### config.mk
export PLATFORM = ihp-sg13g2
export DESIGN_NAME = mul_issue_ctrl
export DESIGN_NICKNAME = d
export VERILOG_FILES = /design/src/rtl/mul_issue_ctrl_pkg.sv /design/src/rtl/mul_operand_prep.sv /design/src/rtl/mul_issue_ctrl.sv
export SDC_FILE = /design/constraint.sdc
export NUM_CORES = 1
export LEC_CHECK = 0
export BUFFER_PORTS_ARGS = -buffer_cell sg13g2_buf_2
export CORE_MARGIN = 20
export CORE_UTILIZATION = 55
export CTS_CLUSTER_DIAMETER = 50
export CTS_CLUSTER_SIZE = 6
export DETAILED_ROUTE_END_ITERATION = 10
export PLACE_DENSITY = 0.85
export SYNTH_ARGS = -nofsm -noshare
export SYNTH_HDL_FRONTEND = slang
export SYNTH_SLANG_ARGS = --single-unit
### constraint.sdc
create_clock -name clk -period 4.32 [get_ports clk]
set_clock_uncertainty 0.2 [all_clocks]
set_input_delay 0.432 -clock clk [delete_from_list [all_inputs] [get_ports clk]]
set_output_delay 0.432 -clock clk [all_outputs]
set_load 0.01 [all_outputs]
### src/rtl/mul_issue_ctrl_pkg.sv
// Shared types and helpers for the multiplier issue front-end.
// Select codes live in the shared defines block, guarded so any file may carry it.
`ifndef SEL_DIV_WIDTH
`define SEL_DIV_WIDTH 3
`define SEL_NONE 3'd0
`define SEL_MUL 3'd1
`define SEL_MULW 3'd2
`endif

package mul_issue_ctrl_pkg;
  localparam int XLEN = 64;

  typedef enum logic [1:0] {
    ST_IDLE  = 2'd0,
    ST_BUSY  = 2'd1,
    ST_DONE  = 2'd2,
    ST_DRAIN = 2'd3
  } mul_state_e;

  function automatic logic [XLEN-1:0] sext32(input logic [31:0] x);
    return {{(XLEN-32){x[31]}}, x};
  endfunction
endpackage

### src/rtl/mul_operand_prep.sv
// Combinational operand preparation: word sign-extension, magnitudes,
// result-negate flag and zero-operand detection.
`ifndef SEL_DIV_WIDTH
`define SEL_DIV_WIDTH 3
`define SEL_NONE 3'd0
`define SEL_MUL 3'd1
`define SEL_MULW 3'd2
`endif

module mul_operand_prep
  import mul_issue_ctrl_pkg::*;
(
  input  logic [`SEL_DIV_WIDTH-1:0] i_sig,
  input  logic                      i_signed,
  input  logic [XLEN-1:0]           i_a,
  input  logic [XLEN-1:0]           i_b,
  output logic [XLEN-1:0]           o_mag_a,
  output logic [XLEN-1:0]           o_mag_b,
  output logic                      o_sign,
  output logic                      o_zero
);
  logic [XLEN-1:0] w_a;
  logic [XLEN-1:0] w_b;
  logic            w_neg_a;
  logic            w_neg_b;

  assign w_a     = (i_sig == `SEL_MULW) ? sext32(i_a[31:0]) : i_a;
  assign w_b     = (i_sig == `SEL_MULW) ? sext32(i_b[31:0]) : i_b;
  assign w_neg_a = i_signed & w_a[XLEN-1];
  assign w_neg_b = i_signed & w_b[XLEN-1];

  // The most negative value negates to itself; the product is still right mod 2^XLEN.
  assign o_mag_a = w_neg_a ? (~w_a + XLEN'(1)) : w_a;
  assign o_mag_b = w_neg_b ? (~w_b + XLEN'(1)) : w_b;
  assign o_sign  = w_neg_a ^ w_neg_b;
  assign o_zero  = (w_a == '0) | (w_b == '0);
endmodule

### src/rtl/mul_issue_ctrl.sv
// Issue controller for the iterative multiplier: accepts a request, drives the
// multiplier until it finishes, and buffers the product for writeback.
`ifndef SEL_DIV_WIDTH
`define SEL_DIV_WIDTH 3
`define SEL_NONE 3'd0
`define SEL_MUL 3'd1
`define SEL_MULW 3'd2
`endif

module mul_issue_ctrl
  import mul_issue_ctrl_pkg::*;
(
  input  logic                      clk,
  input  logic                      reset,
  input  logic                      in_valid,
  output logic                      in_ready,
  input  logic [`SEL_DIV_WIDTH-1:0] in_sig,
  input  logic                      in_signed,
  input  logic [XLEN-1:0]           in_a,
  input  logic [XLEN-1:0]           in_b,
  input  logic                      flush,
  output logic                      out_valid,
  input  logic                      out_ready,
  output logic [XLEN-1:0]           out_data,
  output logic [XLEN-1:0]           mul_a,
  output logic [XLEN-1:0]           mul_b,
  output logic [`SEL_DIV_WIDTH-1:0] mul_sig,
  output logic                      mul_sign,
  output logic                      mul_hold,
  input  logic [XLEN-1:0]           mul_c,
  input  logic                      mul_busy,
  output mul_state_e                dbg_state
);
  // Handshake: a request transfers on a rising edge where in_valid & in_ready
  // are both high and flush is low; out_data transfers where out_valid & out_ready.
  mul_state_e                r_state;
  logic                      r_discard;
  logic                      r_out_valid;
  logic [XLEN-1:0]           r_out_data;
  logic [XLEN-1:0]           r_mul_a;
  logic [XLEN-1:0]           r_mul_b;
  logic [`SEL_DIV_WIDTH-1:0] r_mul_sig;
  logic                      r_mul_sign;
  logic                      r_mul_hold;

  logic [XLEN-1:0] w_mag_a;
  logic [XLEN-1:0] w_mag_b;
  logic            w_sign;
  logic            w_zero;
  logic            w_accept;
  logic            w_is_mul;
  logic [XLEN-1:0] w_result;

  mul_operand_prep u_prep (
    .i_sig    (in_sig),
    .i_signed (in_signed),
    .i_a      (in_a),
    .i_b      (in_b),
    .o_mag_a  (w_mag_a),
    .o_mag_b  (w_mag_b),
    .o_sign   (w_sign),
    .o_zero   (w_zero)
  );

  assign in_ready = (r_state == ST_IDLE) & reset;
  assign w_accept = in_valid & in_ready & ~flush;
  assign w_is_mul = (in_sig == `SEL_MUL) | (in_sig == `SEL_MULW);
  // Word results leave sign-extended from bit 31 whatever the multiplier returns above it.
  assign w_result = (r_mul_sig == `SEL_MULW) ? sext32(mul_c[31:0]) : mul_c;

  always_ff @(posedge clk or negedge reset) begin
    if (!reset) begin
      r_state     <= ST_IDLE;
      r_discard   <= 1'b0;
      r_out_valid <= 1'b0;
      r_out_data  <= '0;
      r_mul_a     <= '0;
      r_mul_b     <= '0;
      r_mul_sig   <= `SEL_NONE;
      r_mul_sign  <= 1'b0;
      r_mul_hold  <= 1'b0;
    end else begin
      case (r_state)
        ST_IDLE: begin
          if (w_accept && w_is_mul) begin
            r_mul_a    <= w_mag_a;
            r_mul_b    <= w_mag_b;
            r_mul_sign <= w_sign;
            if (w_zero) begin
              r_out_data  <= '0;
              r_out_valid <= 1'b1;
              r_state     <= ST_DONE;
            end else begin
              r_mul_sig  <= in_sig;
              r_mul_hold <= 1'b1;
              r_state    <= ST_BUSY;
            end
          end
        end
        ST_BUSY: begin
          // The multiplier cannot abort, so a flush only marks the result for discard.
          if (flush) r_discard <= 1'b1;
          if (!mul_busy) begin
            r_mul_sig  <= `SEL_NONE;
            r_mul_hold <= 1'b0;
            if (r_discard || flush) begin
              r_state <= ST_DRAIN;
            end else begin
              r_out_data  <= w_result;
              r_out_valid <= 1'b1;
              r_state     <= ST_DONE;
            end
          end
        end
        ST_DONE: begin
          if (out_ready || flush) begin
            r_out_valid <= 1'b0;
            r_discard   <= 1'b0;
            r_state     <= ST_IDLE;
          end
        end
        ST_DRAIN: begin
          r_discard <= 1'b0;
          r_state   <= ST_IDLE;
        end
        default: r_state <= ST_IDLE;
      endcase
    end
  end

  assign out_valid = r_out_valid;
  assign out_data  = r_out_data;
  assign mul_a     = r_mul_a;
  assign mul_b     = r_mul_b;
  assign mul_sig   = r_mul_sig;
  assign mul_sign  = r_mul_sign;
  assign mul_hold  = r_mul_hold;
  assign dbg_state = r_state;
endmodule

# Yosys cells after proc, flatten, opt, wreduce, memory -nomap -nowiden
# Index checks and enable logic that the tools add are counted.
# classes
bitwise_logic	11
n_addsub	2
n_eq_ne	13
n_mux	32
n_reduce_logical	15
# op_table
op	n
64-bit two-way mux	9
64-bit by 1-bit adder with 64-bit output, second input constant	2
64-bit logical NOT	2
64-bit inverter	2
64-bit case mux with 2 select lines	1
1-bit two-way mux	10
2-bit != test, second input constant	5
3-bit two-way mux	3
2-bit two-way mux	4
2-bit case mux with 4 select lines	1
3-bit by 2-bit == test with 1-bit output, second input constant	2
1-bit case mux with 3 select lines	2
3-bit case mux with 2 select lines	1
3-bit AND reduction	2
6-bit AND reduction	1
3-bit nonzero test	2
1-bit bitwise AND	5
5-bit AND reduction	1
2-bit == test, second input constant	2
2-bit by 1-bit != test with 1-bit output, second input constant	2
4-bit AND reduction	1
3-bit by 1-bit == test with 1-bit output, second input constant	1
2-bit by 1-bit == test with 1-bit output, second input constant	1
2-bit logical NOT	1
8 further kinds	10
# totals
out_inout_bits	201
register_bits	201
elab_cells	82

# Longest topological paths before layout
# Gate-level depths: netlist (run 1).
# logic_depth
word_depth	7
ltp_mapped	12
mapped_depth_nobuf	7

# Modules after synthesis
# From an unflattened synthesis (run 1), not the netlist that was laid out.
# unflattened
hier_cells	1263
hier_area_um2	21916.1
# by_module_without_submodules
module	area_per_inst_um2	seq_area_each_um2	instances	cells_each
mul_issue_ctrl	15382.4	9846.7	1	626
mul_operand_prep	6533.7	0.0	1	637

# Least setup slack after synthesis (run 1)
# No wires, ideal clock.
# synth_timing
path_kind	input port to flip-flop
from	input in_a[15]
to	register r_out_data[32] (netlist: out_data[32])
cell_stages	12
arrival_time_ps	1942
setup_ps	119
path_buffers	5
setup_slack_ps	2059
required_time_ps	4001
path_cell_list	nor4_1 nand4_1 buf_2 or4_1 buf_4 nor3_2 a22oi_1 a21o_1 buf_4 buf_16 buf_16 a21o_1
# synth_via
elab_chain_len	5
# synth_lines
item	line_no	text
from (decl)	mul_issue_ctrl.sv:19	input logic [XLEN-1:0] in_a,
64-bit two-way mux	mul_operand_prep.sv:27	assign w_a = (i_sig == `SEL_MULW) ? sext32(i_a[31:0]) : i_a;
64-bit logical NOT	mul_operand_prep.sv:36	assign o_zero = (w_a == '0) | (w_b == '0);
1-bit bitwise OR	mul_operand_prep.sv:36	
2-bit by 1-bit != test with 1-bit output (no source line)	n/a	
5-bit AND reduction (no source line)	n/a	
to (signal assigned)	mul_issue_ctrl.sv:109	r_out_data <= w_result;
to (decl)	mul_issue_ctrl.sv:39	logic [XLEN-1:0] r_out_data;
# Every way passes these cells.
# A chain may end at the register's enable or synchronous reset.

# Final worst setup path (run 1)
# layout_timing
from	input in_sig[1]
to	register r_out_data[24] (netlist: out_data[24])
# layout_via
elab_chain_len	6
# layout_lines
item	line_no	text
from (decl)	mul_issue_ctrl.sv:17	input logic [`SEL_DIV_WIDTH-1:0] in_sig,
3-bit by 2-bit == test with 1-bit output (no source line)	n/a	
64-bit two-way mux (on tied branches)	mul_operand_prep.sv:27, mul_operand_prep.sv:28	
64-bit logical NOT	mul_operand_prep.sv:36	
1-bit bitwise OR	mul_operand_prep.sv:36	
2-bit by 1-bit != test with 1-bit output (no source line)	n/a	
5-bit AND reduction (no source line) *	n/a	
# Every way passes the cells marked *; elsewhere a longest branch is shown, timed or not.

==> flow_summary.json, run 1 <==
{
  "first_global_vias": 12000,
  "design.core.area_um2": 37900,
  "die-area_um2": 56300,
  "part_of_the_power_in_registers_pct": 50.5,
  "power-per-cell-area_nw_per_um2": 277,
  "cp_data_arrival_time_ns": 2.80,
  "synth.ff_latch_count": 201,
  "syn-mean-instance-area_um2": 15.6,
  "post-route-util_pct": 71.9,
  "initial_utilization_pct": 56.5,
  "tapcells_inserted": 0,
  "antenna_found_initial": 0,
  "count_of_nets_after_finishing": 2073,
  "drc_errors": 0,
  "vias_per_cell": 6.55,
  "critical-path-max-stage-delay_ns": 0.37,
  "finalSetupViolations": 0,
  "clk-insertion-delay-late_ns": 0.29,
  "period_minus_slack_ns": 2.82,
  "maxSlewViolCount": 0,
  "height_of_the_chip_um": 237,
  "yosysTopAreaCellShare_pct": 46.0,
  "route.vias.total": 12300,
  "clock_sinks": 201,
  "numCtsBuffers": 46,
  "clockPowerShare_pct": 28.8,
  "final.fill_count": 1722,
  "finalWeightedCongestion": 0.576,
  "synthesis.yosys.warnings": 1,
  "antenna_diodes": 0,
  "drive_above_1_share_pct": 24.4,
  "synth_largest_area_cell": "sg13g2_dfrbpq_1",
  "tritoncts": "built",
  "critical_path_required_ns": 4.30,
  "comb_power_share_pct": 20.8,
  "synth_flop_cell": "sg13g2_dfrbpq_1",
  "cell_area_after_technology_mapping_um2": 21400,
  "drt_first_pass_iters": 5,
  "clk_pin_slew_ns": 0.02,
  "setup.worst_path.start_class": "input port",
  "grt_util_all_layers_pct": 13.4,
  "drt_first_iter_violations": 1225,
  "syn-instance-count": 1375,
  "worst_slew_pin_slew_ns": 0.562,
  "pin_count": 403,
  "flow.area_growth_from_synthesis_pct": 27.3,
  "final_hold_viol_count": 0,
  "pin_count_of_the_biggest_net_entering_global_routing": 9,
  "cts_repair_resize_count": 0,
  "critPathMaxFanout": 8,
  "power.ir.vdd_worst_mv": 5.82,
  "antenna_violating_nets_post_route": 0,
  "grt_setup_unrepaired": "false",
  "avgRoutedWirePerCell_um": 31.7,
  "route.final.wire_length_um": 59700,
  "place_hpwl_um": 48900,
  "netSwitchingFraction_pct": 23.7,
  "cp_slowest_cell": "sg13g2_nor2b_1",
  "postCtsHoldBufs": 0,
  "place.port_buffers": 402,
  "die-width_um": 237,
  "timing.max_cap.violations": 0,
  "synth_fp_nets": 1577,
  "maxSlewHeadroom_pct": 77.6,
  "achievable-frequency_mhz": 354,
  "critical_path.endpoint_type": "register",
  "cellInternalPower_mw": 5.77,
  "total_leakage_power_nw": 875,
  "synth.area.top_cells": "sg13g2_dfrbpq_1 46%, sg13g2_o21ai_1 8.7%, sg13g2_a21oi_1 6.8%",
  "synth_cell_type_count": 31,
  "critical_path.cell_chain": "buf_2 -> nor2b_1 -> buf_1 -> a21oi_1 -> nand4_1 -> o21ai_1 -> a22oi_1 -> a21o_1 -> buf_1 -> buf_1 -> buf_1 -> buf_1 -> a21o_1",
  "ctsLongestPathBuffers": 3,
  "outcome": "finished, final reports clean",
  "finalSetupTns_ns": 0,
  "clockRootBuffer": "sg13g2_buf_8",
  "post-cts-setup-buffers": 0,
  "worst_hold_path_type": "register to register",
  "critical_path_class": "input port to register",
  "fanout_violations": 0,
  "placement_rows": 51,
  "grt_first_pass_wirelength_um": 87400,
  "ratio_of_final_minimum_period_to_clock_period_pct": 65.4,
  "critical-path-top-cell-by-count": "sg13g2_buf_1",
  "p_sw_mw": 1.79,
  "synth_sequential_area_ratio_pct": 46.0,
  "grt_overflow": 0,
  "ctsHtreeMaxLevel": 3
}
state kept, by name, indices dropped and copies added (netlist names):
signal and cells:
mul_sig 3, out_data 64, mul_hold 1, mul_a 64, dbg_state 2, mul_sign 1, r_discard 1, out_valid 1
mul_b 64
synth_stat cells, types with 4 or more instances:
library cell / count
sg13g2_mux2_1: 15
sg13g2_nand4_1: 15
sg13g2_inv_1: 26
sg13g2_nor4_1: 26
sg13g2_buf_2: 4
sg13g2_buf_1: 98
sg13g2_nor2b_1: 7
sg13g2_a22oi_1: 15
sg13g2_xor2_1: 54
sg13g2_nand2b_1: 12
sg13g2_nand2_1: 148
sg13g2_or3_1: 14
sg13g2_and2_1: 42
sg13g2_buf_16: 6
sg13g2_or4_1: 11
sg13g2_xnor2_1: 52
sg13g2_nor2_1: 70
sg13g2_or2_1: 13
sg13g2_o21ai_1: 206
sg13g2_nor3_1: 41
sg13g2_a21oi_1: 161
sg13g2_dfrbpq_1: 201
sg13g2_and3_1: 5
sg13g2_nand3_1: 29
sg13g2_a21o_1: 88
power groups by stage:
stage	Sequential [mW]	Combinational, mW	Clock, mW
2_1_floorplan	3.90	0.513	0
3_3_place_gp	3.80	1.52	0
3_5_place_dp	3.82	1.56	0
4_1_cts	3.81	1.58	2.18
5_1_grt	3.87	1.71	2.25
6_report	3.81	1.57	2.18
worst max-delay path: cells and delay by family:
kind | cells | cell delay [ns]
AOI/OAI and AO/OA | 5 | 0.85
buffers and inverters | 6 | 0.99
and+or+nand+nor | 2 | 0.52
worst paths after layout:
check	from	to	depth (start not counted)	slack [ns]
worst max-delay path	in_sig[1]	out_data[24]	13	1.50
worst min-delay path	mul_b[47]	mul_b[47]	2	0.08
worst max register to register	dbg_state[1]	mul_b[18]	11	1.77
worst min register to register	mul_b[47]	mul_b[47]	2	0.08
max in group asynchronous	reset	mul_a[25]	8	2.11
min in group asynchronous	reset	out_data[63]	1	0.16
layout make-up:
class	instances	area [µm²]	share of cell area, %
clock buffers	50	2050	7.52
clock inverters	11	72.6	0.266
inverters	26	142	0.519
multi-input cells	1037	10400	38.0
flip-flops and latches	201	9850	36.1
repair buffers	559	4790	17.6
through the flow:
stage | total power [mW] | setup slack (ns) | instances | hold slack, ns | cell area (µm²)
3_5_place_dp | 5.38 | 1.21 | 1823 | 0.0749 | 25100
6_report | 7.56 | 1.50 | 1884 | 0.0803 | 27300
3_3_place_gp | 5.32 | 1.32 | 1823 | 0.0714 | 25100
2_1_floorplan | 4.42 | 2.06 | 1375 | 0.0725 | 21400
5_1_grt | 7.82 | 1.26 | 1884 | 0.0932 | 27300
4_1_cts | 7.57 | 1.52 | 1884 | 0.0820 | 27300
logic make-up (layout without fill, tap and decap cells):
family          Yosys count  in the layout  share of synthesized area (%)
xor+xnor                106            106                           7.18
buf+inv                 137            646                           5.63
compound gates          472            472                           21.7
simple gates            444            444                           18.3
mux                      15             15                           1.27
flops                   201            201                           46.0
cells in the final DEF (no fill, tap or decap):
master | netlist | final
sg13g2_a21o_1 | 88 | 88
sg13g2_a21oi_1 | 161 | 161
sg13g2_a221oi_1 | 2 | 2
sg13g2_a22oi_1 | 15 | 15
sg13g2_and2_1 | 42 | 42
sg13g2_and3_1 | 5 | 5
sg13g2_and4_1 | 3 | 3
sg13g2_buf_1 | 98 | 157
sg13g2_buf_16 | 6 | 40
sg13g2_buf_2 | 4 | 402
sg13g2_buf_8 | 0 | 10
sg13g2_dfrbpq_1 | 201 | 201
sg13g2_inv_1 | 26 | 34
sg13g2_inv_2 | 0 | 1
sg13g2_inv_4 | 0 | 2
sg13g2_mux2_1 | 15 | 15
sg13g2_nand2_1 | 148 | 148
sg13g2_nand2b_1 | 12 | 12
sg13g2_nand3_1 | 29 | 29
sg13g2_nand3b_1 | 3 | 3
sg13g2_nand4_1 | 15 | 15
sg13g2_nor2_1 | 70 | 70
sg13g2_nor2b_1 | 7 | 7
sg13g2_nor3_1 | 41 | 41
sg13g2_nor3_2 | 2 | 2
sg13g2_nor4_1 | 26 | 26
sg13g2_nor4_2 | 3 | 3
sg13g2_o21ai_1 | 206 | 206
sg13g2_or2_1 | 13 | 13
sg13g2_or3_1 | 14 | 14
sg13g2_or4_1 | 11 | 11
sg13g2_xnor2_1 | 52 | 52
sg13g2_xor2_1 | 54 | 54
layer usage:
metal,share of wire (%),wire length [µm],track usage [%],up-vias
Metal2,52,30900,34.8,5727
Metal1,-,-,-,5975
Metal4,7.3,4350,0.849,12
Metal3,41,24400,19.8,631
Metal5,0.095,57,0,-
Note: power is estimated with default switching activity, not from simulation.
==> run 2: changes to the inputs <==
--- a/config.mk
+++ b/config.mk
@@ -5,13 +5,14 @@
 export SDC_FILE = /design/constraint.sdc
 export NUM_CORES = 1
 export LEC_CHECK = 0
+export ABC_AREA = 1
 export BUFFER_PORTS_ARGS = -buffer_cell sg13g2_buf_2
 export CORE_MARGIN = 20
-export CORE_UTILIZATION = 55
+export CORE_UTILIZATION = 48
 export CTS_CLUSTER_DIAMETER = 50
 export CTS_CLUSTER_SIZE = 6
 export DETAILED_ROUTE_END_ITERATION = 10
-export PLACE_DENSITY = 0.85
+export PLACE_DENSITY = 0.78
 export SYNTH_ARGS = -nofsm -noshare
 export SYNTH_HDL_FRONTEND = slang
 export SYNTH_SLANG_ARGS = --single-unit
==> constraint.sdc (replaced) <==
create_clock -name clk -period 2.3 [get_ports clk]
set_clock_uncertainty 0.2 [all_clocks]
set_input_delay 0.23 -clock clk [delete_from_list [all_inputs] [get_ports clk]]
set_output_delay 0.23 -clock clk [all_outputs]
set_load 0.01 [all_outputs]
==> flow_summary.json, run 2 <==
{
  "drive_above_1_share_pct": 29.0,
  "mostFrequentLayoutCells": "428 x sg13g2_buf_2, 355 x sg13g2_buf_1, 226 x sg13g2_a21oi_1",
  "place_area_um2": 27800,
  "synth.mux.area_fraction_pct": 0.166,
  "post-route-util_pct": 74.3,
  "synth.area.top_cells": "sg13g2_dfrbpq_1 45%, sg13g2_a21oi_1 9.6%, sg13g2_nand2_1 6.4%",
  "cp_slowest_cell": "sg13g2_nor2_2",
  "grt_overflow": 0,
  "route.metal3.wl_um": 28300,
  "worst_slack_ns": -0.216,
  "period_minus_slack_ns": 2.52,
  "critPathMaxFanout": 8,
  "total_leakage_power_nw": 1040,
  "power.ir.vdd_worst_mv": 12.6,
  "antenna_diodes": 0,
  "place_worst_setup_slack_ns": -0.433,
  "multi_input_comb_area_um2": 10600,
  "synth.ff_latch_count": 201,
  "tritoncts": "built",
  "grt_first_pass_wirelength_um": 101000,
  "synthSimpleGateAreaFrac_pct": 27.5,
  "syn-instance-count": 1518,
  "achievable-frequency_mhz": 397,
  "final_hold_viol_count": 0,
  "critical-path-max-stage-delay_ns": 0.12,
  "avgRoutedWirePerCell_um": 29.1,
  "route.final.wire_length_um": 70300,
  "antenna_violating_nets_post_route": 0,
  "synth_cell_type_count": 27,
  "worst_slew_pin_slew_ns": 0.474,
  "place.port_buffers": 402,
  "height_of_the_chip_um": 253,
  "timing.max_cap.violations": 0,
  "clock_sinks": 201,
  "pin_count_of_the_biggest_net_entering_global_routing": 9,
  "critical_path_required_ns": 2.28,
  "critical-path-top-cell-by-count": "sg13g2_buf_1",
  "die-width_um": 253,
  "route.vias.total": 14400,
  "first_global_vias": 13900,
  "synth_largest_area_cell": "sg13g2_dfrbpq_1",
  "violations_in_the_final_reports": "setup timing",
  "ctsLongestPathBuffers": 3,
  "tapcells_inserted": 0,
  "synthTopCellsByCount": "231 x sg13g2_a21oi_1, 201 x sg13g2_dfrbpq_1, 193 x sg13g2_nand2_1, 190 x sg13g2_nor2_1, 112 x sg13g2_inv_1",
  "clk_pin_slew_ns": 0.02,
  "dpl.cell_count": 2196,
  "syn-mean-instance-area_um2": 14.4,
  "design.core.area_um2": 44300,
  "critical_path_class": "input port to register",
  "wl_metal2_um": 35500,
  "ctsHtreeMaxLevel": 3,
  "placement_rows": 55,
  "drt_first_pass_iters": 5,
  "numCtsBuffers": 48,
  "drc_errors": 0,
  "outcome": "finished, violations left",
  "antenna_found_initial": 0,
  "maxSlewViolCount": 0,
  "synth_compound_area_share_pct": 12.4,
  "critical_path.endpoint_type": "register",
  "setup.worst_path.start_class": "input port",
  "drt_first_iter_violations": 1008,
  "grt_util_all_layers_pct": 13.4,
  "cp_data_arrival_time_ns": 2.50,
  "most_frequent_cell_after_synthesis": "sg13g2_a21oi_1",
  "ratio_of_final_minimum_period_to_clock_period_pct": 109,
  "final-instance-count-excl-fill": 2415,
  "worst_hold_path_type": "input port to register",
  "dominant_combinational_cell_family_by_area_after_synthesis": "simple AND/OR/NAND/NOR gates",
  "yosysTopAreaCellShare_pct": 45.0,
  "vias_per_cell": 5.96,
  "final.fill_count": 1794,
  "synth_fp_nets": 1720,
  "grt_setup_unrepaired": "true",
  "clockRootBuffer": "sg13g2_buf_8",
  "pin_count": 403,
  "final-seq-area_um2": 9850,
  "final_cell_area_um2": 32900,
  "finalSetupViolations": 71,
  "flow.area_growth_from_synthesis_pct": 50.6,
  "count_of_nets_after_finishing": 2604,
  "maxSlewHeadroom_pct": 81.1,
  "initial_utilization_pct": 49.3,
  "die-area_um2": 64200,
  "synthesis.yosys.warnings": 1,
  "power-per-cell-area_nw_per_um2": 538,
  "synth_sequential_area_ratio_pct": 45.0,
  "final_common_cell": "sg13g2_buf_2",
  "cell_area_after_technology_mapping_um2": 21900,
  "synth_flop_cell": "sg13g2_dfrbpq_1",
  "fanout_violations": 0,
  "clk-insertion-delay-late_ns": 0.29,
  "finalWeightedCongestion": 0.613,
  "place_hpwl_um": 50700,
  "wire_length_on_metal4_um": 6340,
  "synth-xor-area-share_pct": 7.37
}
-- run 2: cell types whose count changed in the layout (fill, tap and decap cells not counted), sizes merged, moves of 82 or more --
cell	before	now
o21ai	206	58
nand2	148	288
a21o	88	6
buf	609	886
dlygate4sd3	0	103
inv	37	121
nor2	70	193
-- run 2: logic make-up after synthesis --
logic type      Yosys count
compound gates          297
xor+xnor                111
buf+inv                 213
flops                   201
mux                       2
simple gates            694
-- run 2: worst max-delay path, delay by kind of cell --
kind | cells | cell delay (ns)
AO/OA/AOI/OAI | 5 | 0.38
buffers and inverters | 20 | 1.47
AND/OR/NAND/NOR | 3 | 0.28
XOR/XNOR | 1 | 0.12
-- run 2: stage by stage --
stage	setup TNS, ns	hold slack [ns]	total power, mW
after global routing	-18.09	0.0132	18.4
final	-11.24	0.0300	17.7
after floorplan	-9.77	0.0712	10.0
after CTS	0	0.000261	16.9
after detailed placement	-35.18	0.0775	12.5
after global placement	-27.61	0.0758	12.3
-- run 2: power by group --
part           internal, mW  total (mW)  switching, mW
registers              6.87        7.54          0.667
logic                  2.84        5.90           3.06
clock network          2.98        4.26           1.29
-- run 2: cell type report --
class,count,share of cell area [%]
Clock buffer,54,6.51
Clock inverter,9,0.198
Inverter,112,1.89
Multi-Input combinational cell,1104,32.2
Sequential cell,201,29.9
Timing Repair Buffer,935,29.3
-- run 2: final timing paths --
kind                       depth (start not counted)  slack [ns]          from      endpoint
min                                                5        0.03     mul_c[40]  out_data[40]
max in group asynchronous                          7        0.28         reset     mul_b[34]
min in group asynchronous                          2        0.32         reset  out_data[44]
max                                               29       -0.22     in_sig[2]     mul_a[41]
max reg2reg                                       12        0.11  dbg_state[1]  out_data[15]
min reg2reg                                        2        0.08   out_data[4]   out_data[4]
-- run 2: repair_timing --
| action | in CTS | in global routing |
|---|---|---|
| gates cloned | 0 | 0 |
| setup endpoints to repair | 67 | 95 |
| pin swaps | 4 | 21 |
| hold buffers | 103 | 0 |
| setup buffers | 23 | 53 |
| gates resized for setup | 12 | 93 |
| endpoints found under the hold margin | 102 | 0 |
-- run 2: routing by layer --
layer	track usage (%)	vias to the layer above	part of all wire, %
Metal1	-	6931	-
Metal2	34.1	6647	51
Metal3	19.7	785	40
Metal4	1.69	20	9.0
Metal5	0	-	0.16
==> run 3: changes to the inputs <==
--- a/config.mk
+++ b/config.mk
@@ -13,6 +13,7 @@
 export CTS_CLUSTER_SIZE = 6
 export DETAILED_ROUTE_END_ITERATION = 10
 export PLACE_DENSITY = 0.78
+export SKIP_CTS_REPAIR_TIMING = 1
 export SYNTH_ARGS = -nofsm -noshare
 export SYNTH_HDL_FRONTEND = slang
 export SYNTH_SLANG_ARGS = --single-unit
==> flow_summary.json, run 3 (same netlist as run 2, synthesis figures left out) <==
{
  "final_hold_viol_count": 0,
  "fanout_violations": 0,
  "count_of_nets_after_finishing": 2539,
  "violations_in_the_final_reports": "setup timing",
  "grt_overflow": 0,
  "p_sw_mw": 4.82,
  "tapcells_inserted": 0,
  "ratio_of_final_minimum_period_to_clock_period_pct": 107,
  "worst-r2r-setup-slack_ns": 0.12,
  "grt_first_pass_wirelength_um": 91500,
  "fin_hold_ws_ns": 0.0175,
  "final_common_cell": "sg13g2_buf_2",
  "maxSlewHeadroom_pct": 79.9,
  "drt_first_pass_iters": 5,
  "place_hpwl_um": 50700,
  "clk_pin_slew_ns": 0.02,
  "place.port_buffers": 402,
  "die-width_um": 253,
  "post-route-util_pct": 71.6,
  "clock_sinks": 201,
  "finalWeightedCongestion": 0.613,
  "critical_path_class": "input port to register",
  "first_global_vias": 12900,
  "timing.max_cap.violations": 0,
  "drc_errors": 0,
  "antenna_violating_nets_post_route": 0,
  "critPathMaxFanout": 6,
  "pin_count": 403,
  "clockPowerShare_pct": 24.8,
  "power-per-cell-area_nw_per_um2": 539,
  "grt_util_all_layers_pct": 12.1,
  "worst_slack_ns": -0.169,
  "antenna_diodes": 0,
  "mostFrequentLayoutCells": "433 x sg13g2_buf_2, 314 x sg13g2_buf_1, 229 x sg13g2_a21oi_1",
  "placement_rows": 55,
  "cp_slowest_cell": "sg13g2_nand4_1",
  "drive_above_1_share_pct": 27.8,
  "maxSlewViolCount": 0,
  "pin_count_of_the_biggest_net_entering_global_routing": 9,
  "total_leakage_power_nw": 1070,
  "period_minus_slack_ns": 2.47,
  "cellInternalPower_mw": 12.3,
  "achievable-frequency_mhz": 405,
  "route.vias.total": 13900,
  "avgRoutedWirePerCell_um": 28.5,
  "largest_delay_share_family_worst_path": "simple AND/OR/NAND/NOR gates",
  "drt_first_iter_violations": 1060,
  "setup.worst_path.start_class": "input port",
  "critical_path.endpoint_type": "register",
  "flow.area_growth_from_synthesis_pct": 45.1,
  "timing.critical_path.buf_inv": 4,
  "cp_data_arrival_time_ns": 2.44,
  "ctsLongestPathBuffers": 3,
  "ctsHtreeMaxLevel": 3,
  "antenna_found_initial": 0,
  "netSwitchingFraction_pct": 28.2,
  "route.final.wire_length_um": 66900,
  "critical_path_required_ns": 2.28,
  "die-area_um2": 64200,
  "initial_utilization_pct": 49.3,
  "critical-path-max-stage-delay_ns": 0.22,
  "power.ir.vdd_worst_mv": 12.5,
  "numCtsBuffers": 48,
  "worst_hold_path_type": "input port to register",
  "vias_per_cell": 5.90,
  "outcome": "finished, violations left",
  "tritoncts": "built",
  "worst_slew_pin_slew_ns": 0.503,
  "design.core.area_um2": 44300,
  "clk-insertion-delay-late_ns": 0.29,
  "critical-path-top-cell-by-count": "sg13g2_nand3_1",
  "comb_power_share_pct": 31.1,
  "height_of_the_chip_um": 253,
  "finalSetupViolations": 66,
  "part_of_the_power_in_registers_pct": 44.0,
  "grt_setup_unrepaired": "true",
  "critical_path.cell_chain": "buf_2 -> nor2_2 -> nand4_1 -> nor3_2 -> nand4_1 -> nor3_2 -> nand3_1 -> nor3_2 -> nand3_1 -> nor3_2 -> nand3_1 -> nand3_1 -> nand3_1 -> buf_4 -> buf_4 -> buf_4 -> nand2_2 -> nand2_2",
  "clockRootBuffer": "sg13g2_buf_8"
}
-- run 3: cell types whose count changed in the layout (fill, tap and decap cells not counted), sizes merged --
cell,previous run,this run
dlygate4sd3,103,84
buf,886,840
-- run 3: cell type report --
class / instances / area [µm²]
fill: 1977 / 12600
sequential: 201 / 9850
clock buffer: 54 / 2140
clock inverter: 9 / 65.3
timing repair buffer: 870 / 8600
multi-input combinational: 1104 / 10400
inverter: 112 / 613
-- run 3: final timing paths --
path,depth (start not counted),startpoint,end
min in group asynchronous,2,reset,out_data[27]
worst min register to register,2,out_data[28],out_data[28]
worst max-delay path,18,in_a[1],out_data[36]
worst max register to register,11,dbg_state[1],out_data[47]
worst min-delay path,5,mul_c[44],out_data[44]
max in group asynchronous,6,reset,mul_b[30]
-- run 3: per-stage QoR --
| stage | setup TNS, ns | setup slack, ns | area [µm²] | power, mW | std cells |
|---|---|---|---|---|---|
| after floorplan | -9.77 | -0.167 | 21900 | 10.0 | 1518 |
| after global placement | -27.61 | -0.356 | 27800 | 12.3 | 2194 |
| after detailed placement | -35.18 | -0.433 | 27800 | 12.5 | 2196 |
| after CTS | -7.60 | -0.145 | 30000 | 16.7 | 2259 |
| after global routing | -19.29 | -0.302 | 31700 | 17.8 | 2350 |
| final | -8.79 | -0.169 | 31700 | 17.1 | 2350 |
-- run 3: power groups by stage --
stage / clock, mW / sequential (mW) / combinational (mW)
CTS: 4.25 / 7.50 / 4.99
detailed placement: 0 / 7.50 / 4.98
finish: 4.25 / 7.52 / 5.32
global placement: 0 / 7.49 / 4.81
global route: 4.41 / 7.63 / 5.77
floorplan: 0 / 7.64 / 2.38
-- run 3: worst min-delay path: stages --
cell,delay [ns]
sg13g2_buf_2,0.06
sg13g2_nand2_1,0.03
sg13g2_a21oi_1,0.06
sg13g2_nand4_1,0.05
sg13g2_nand2_1,0.05
-- run 3: layer usage --
layer	global-route usage [%]	routed length (µm)
Metal2	30.5	34700
Metal3	18.9	27500
Metal4	0.296	4650
Metal5	0	63
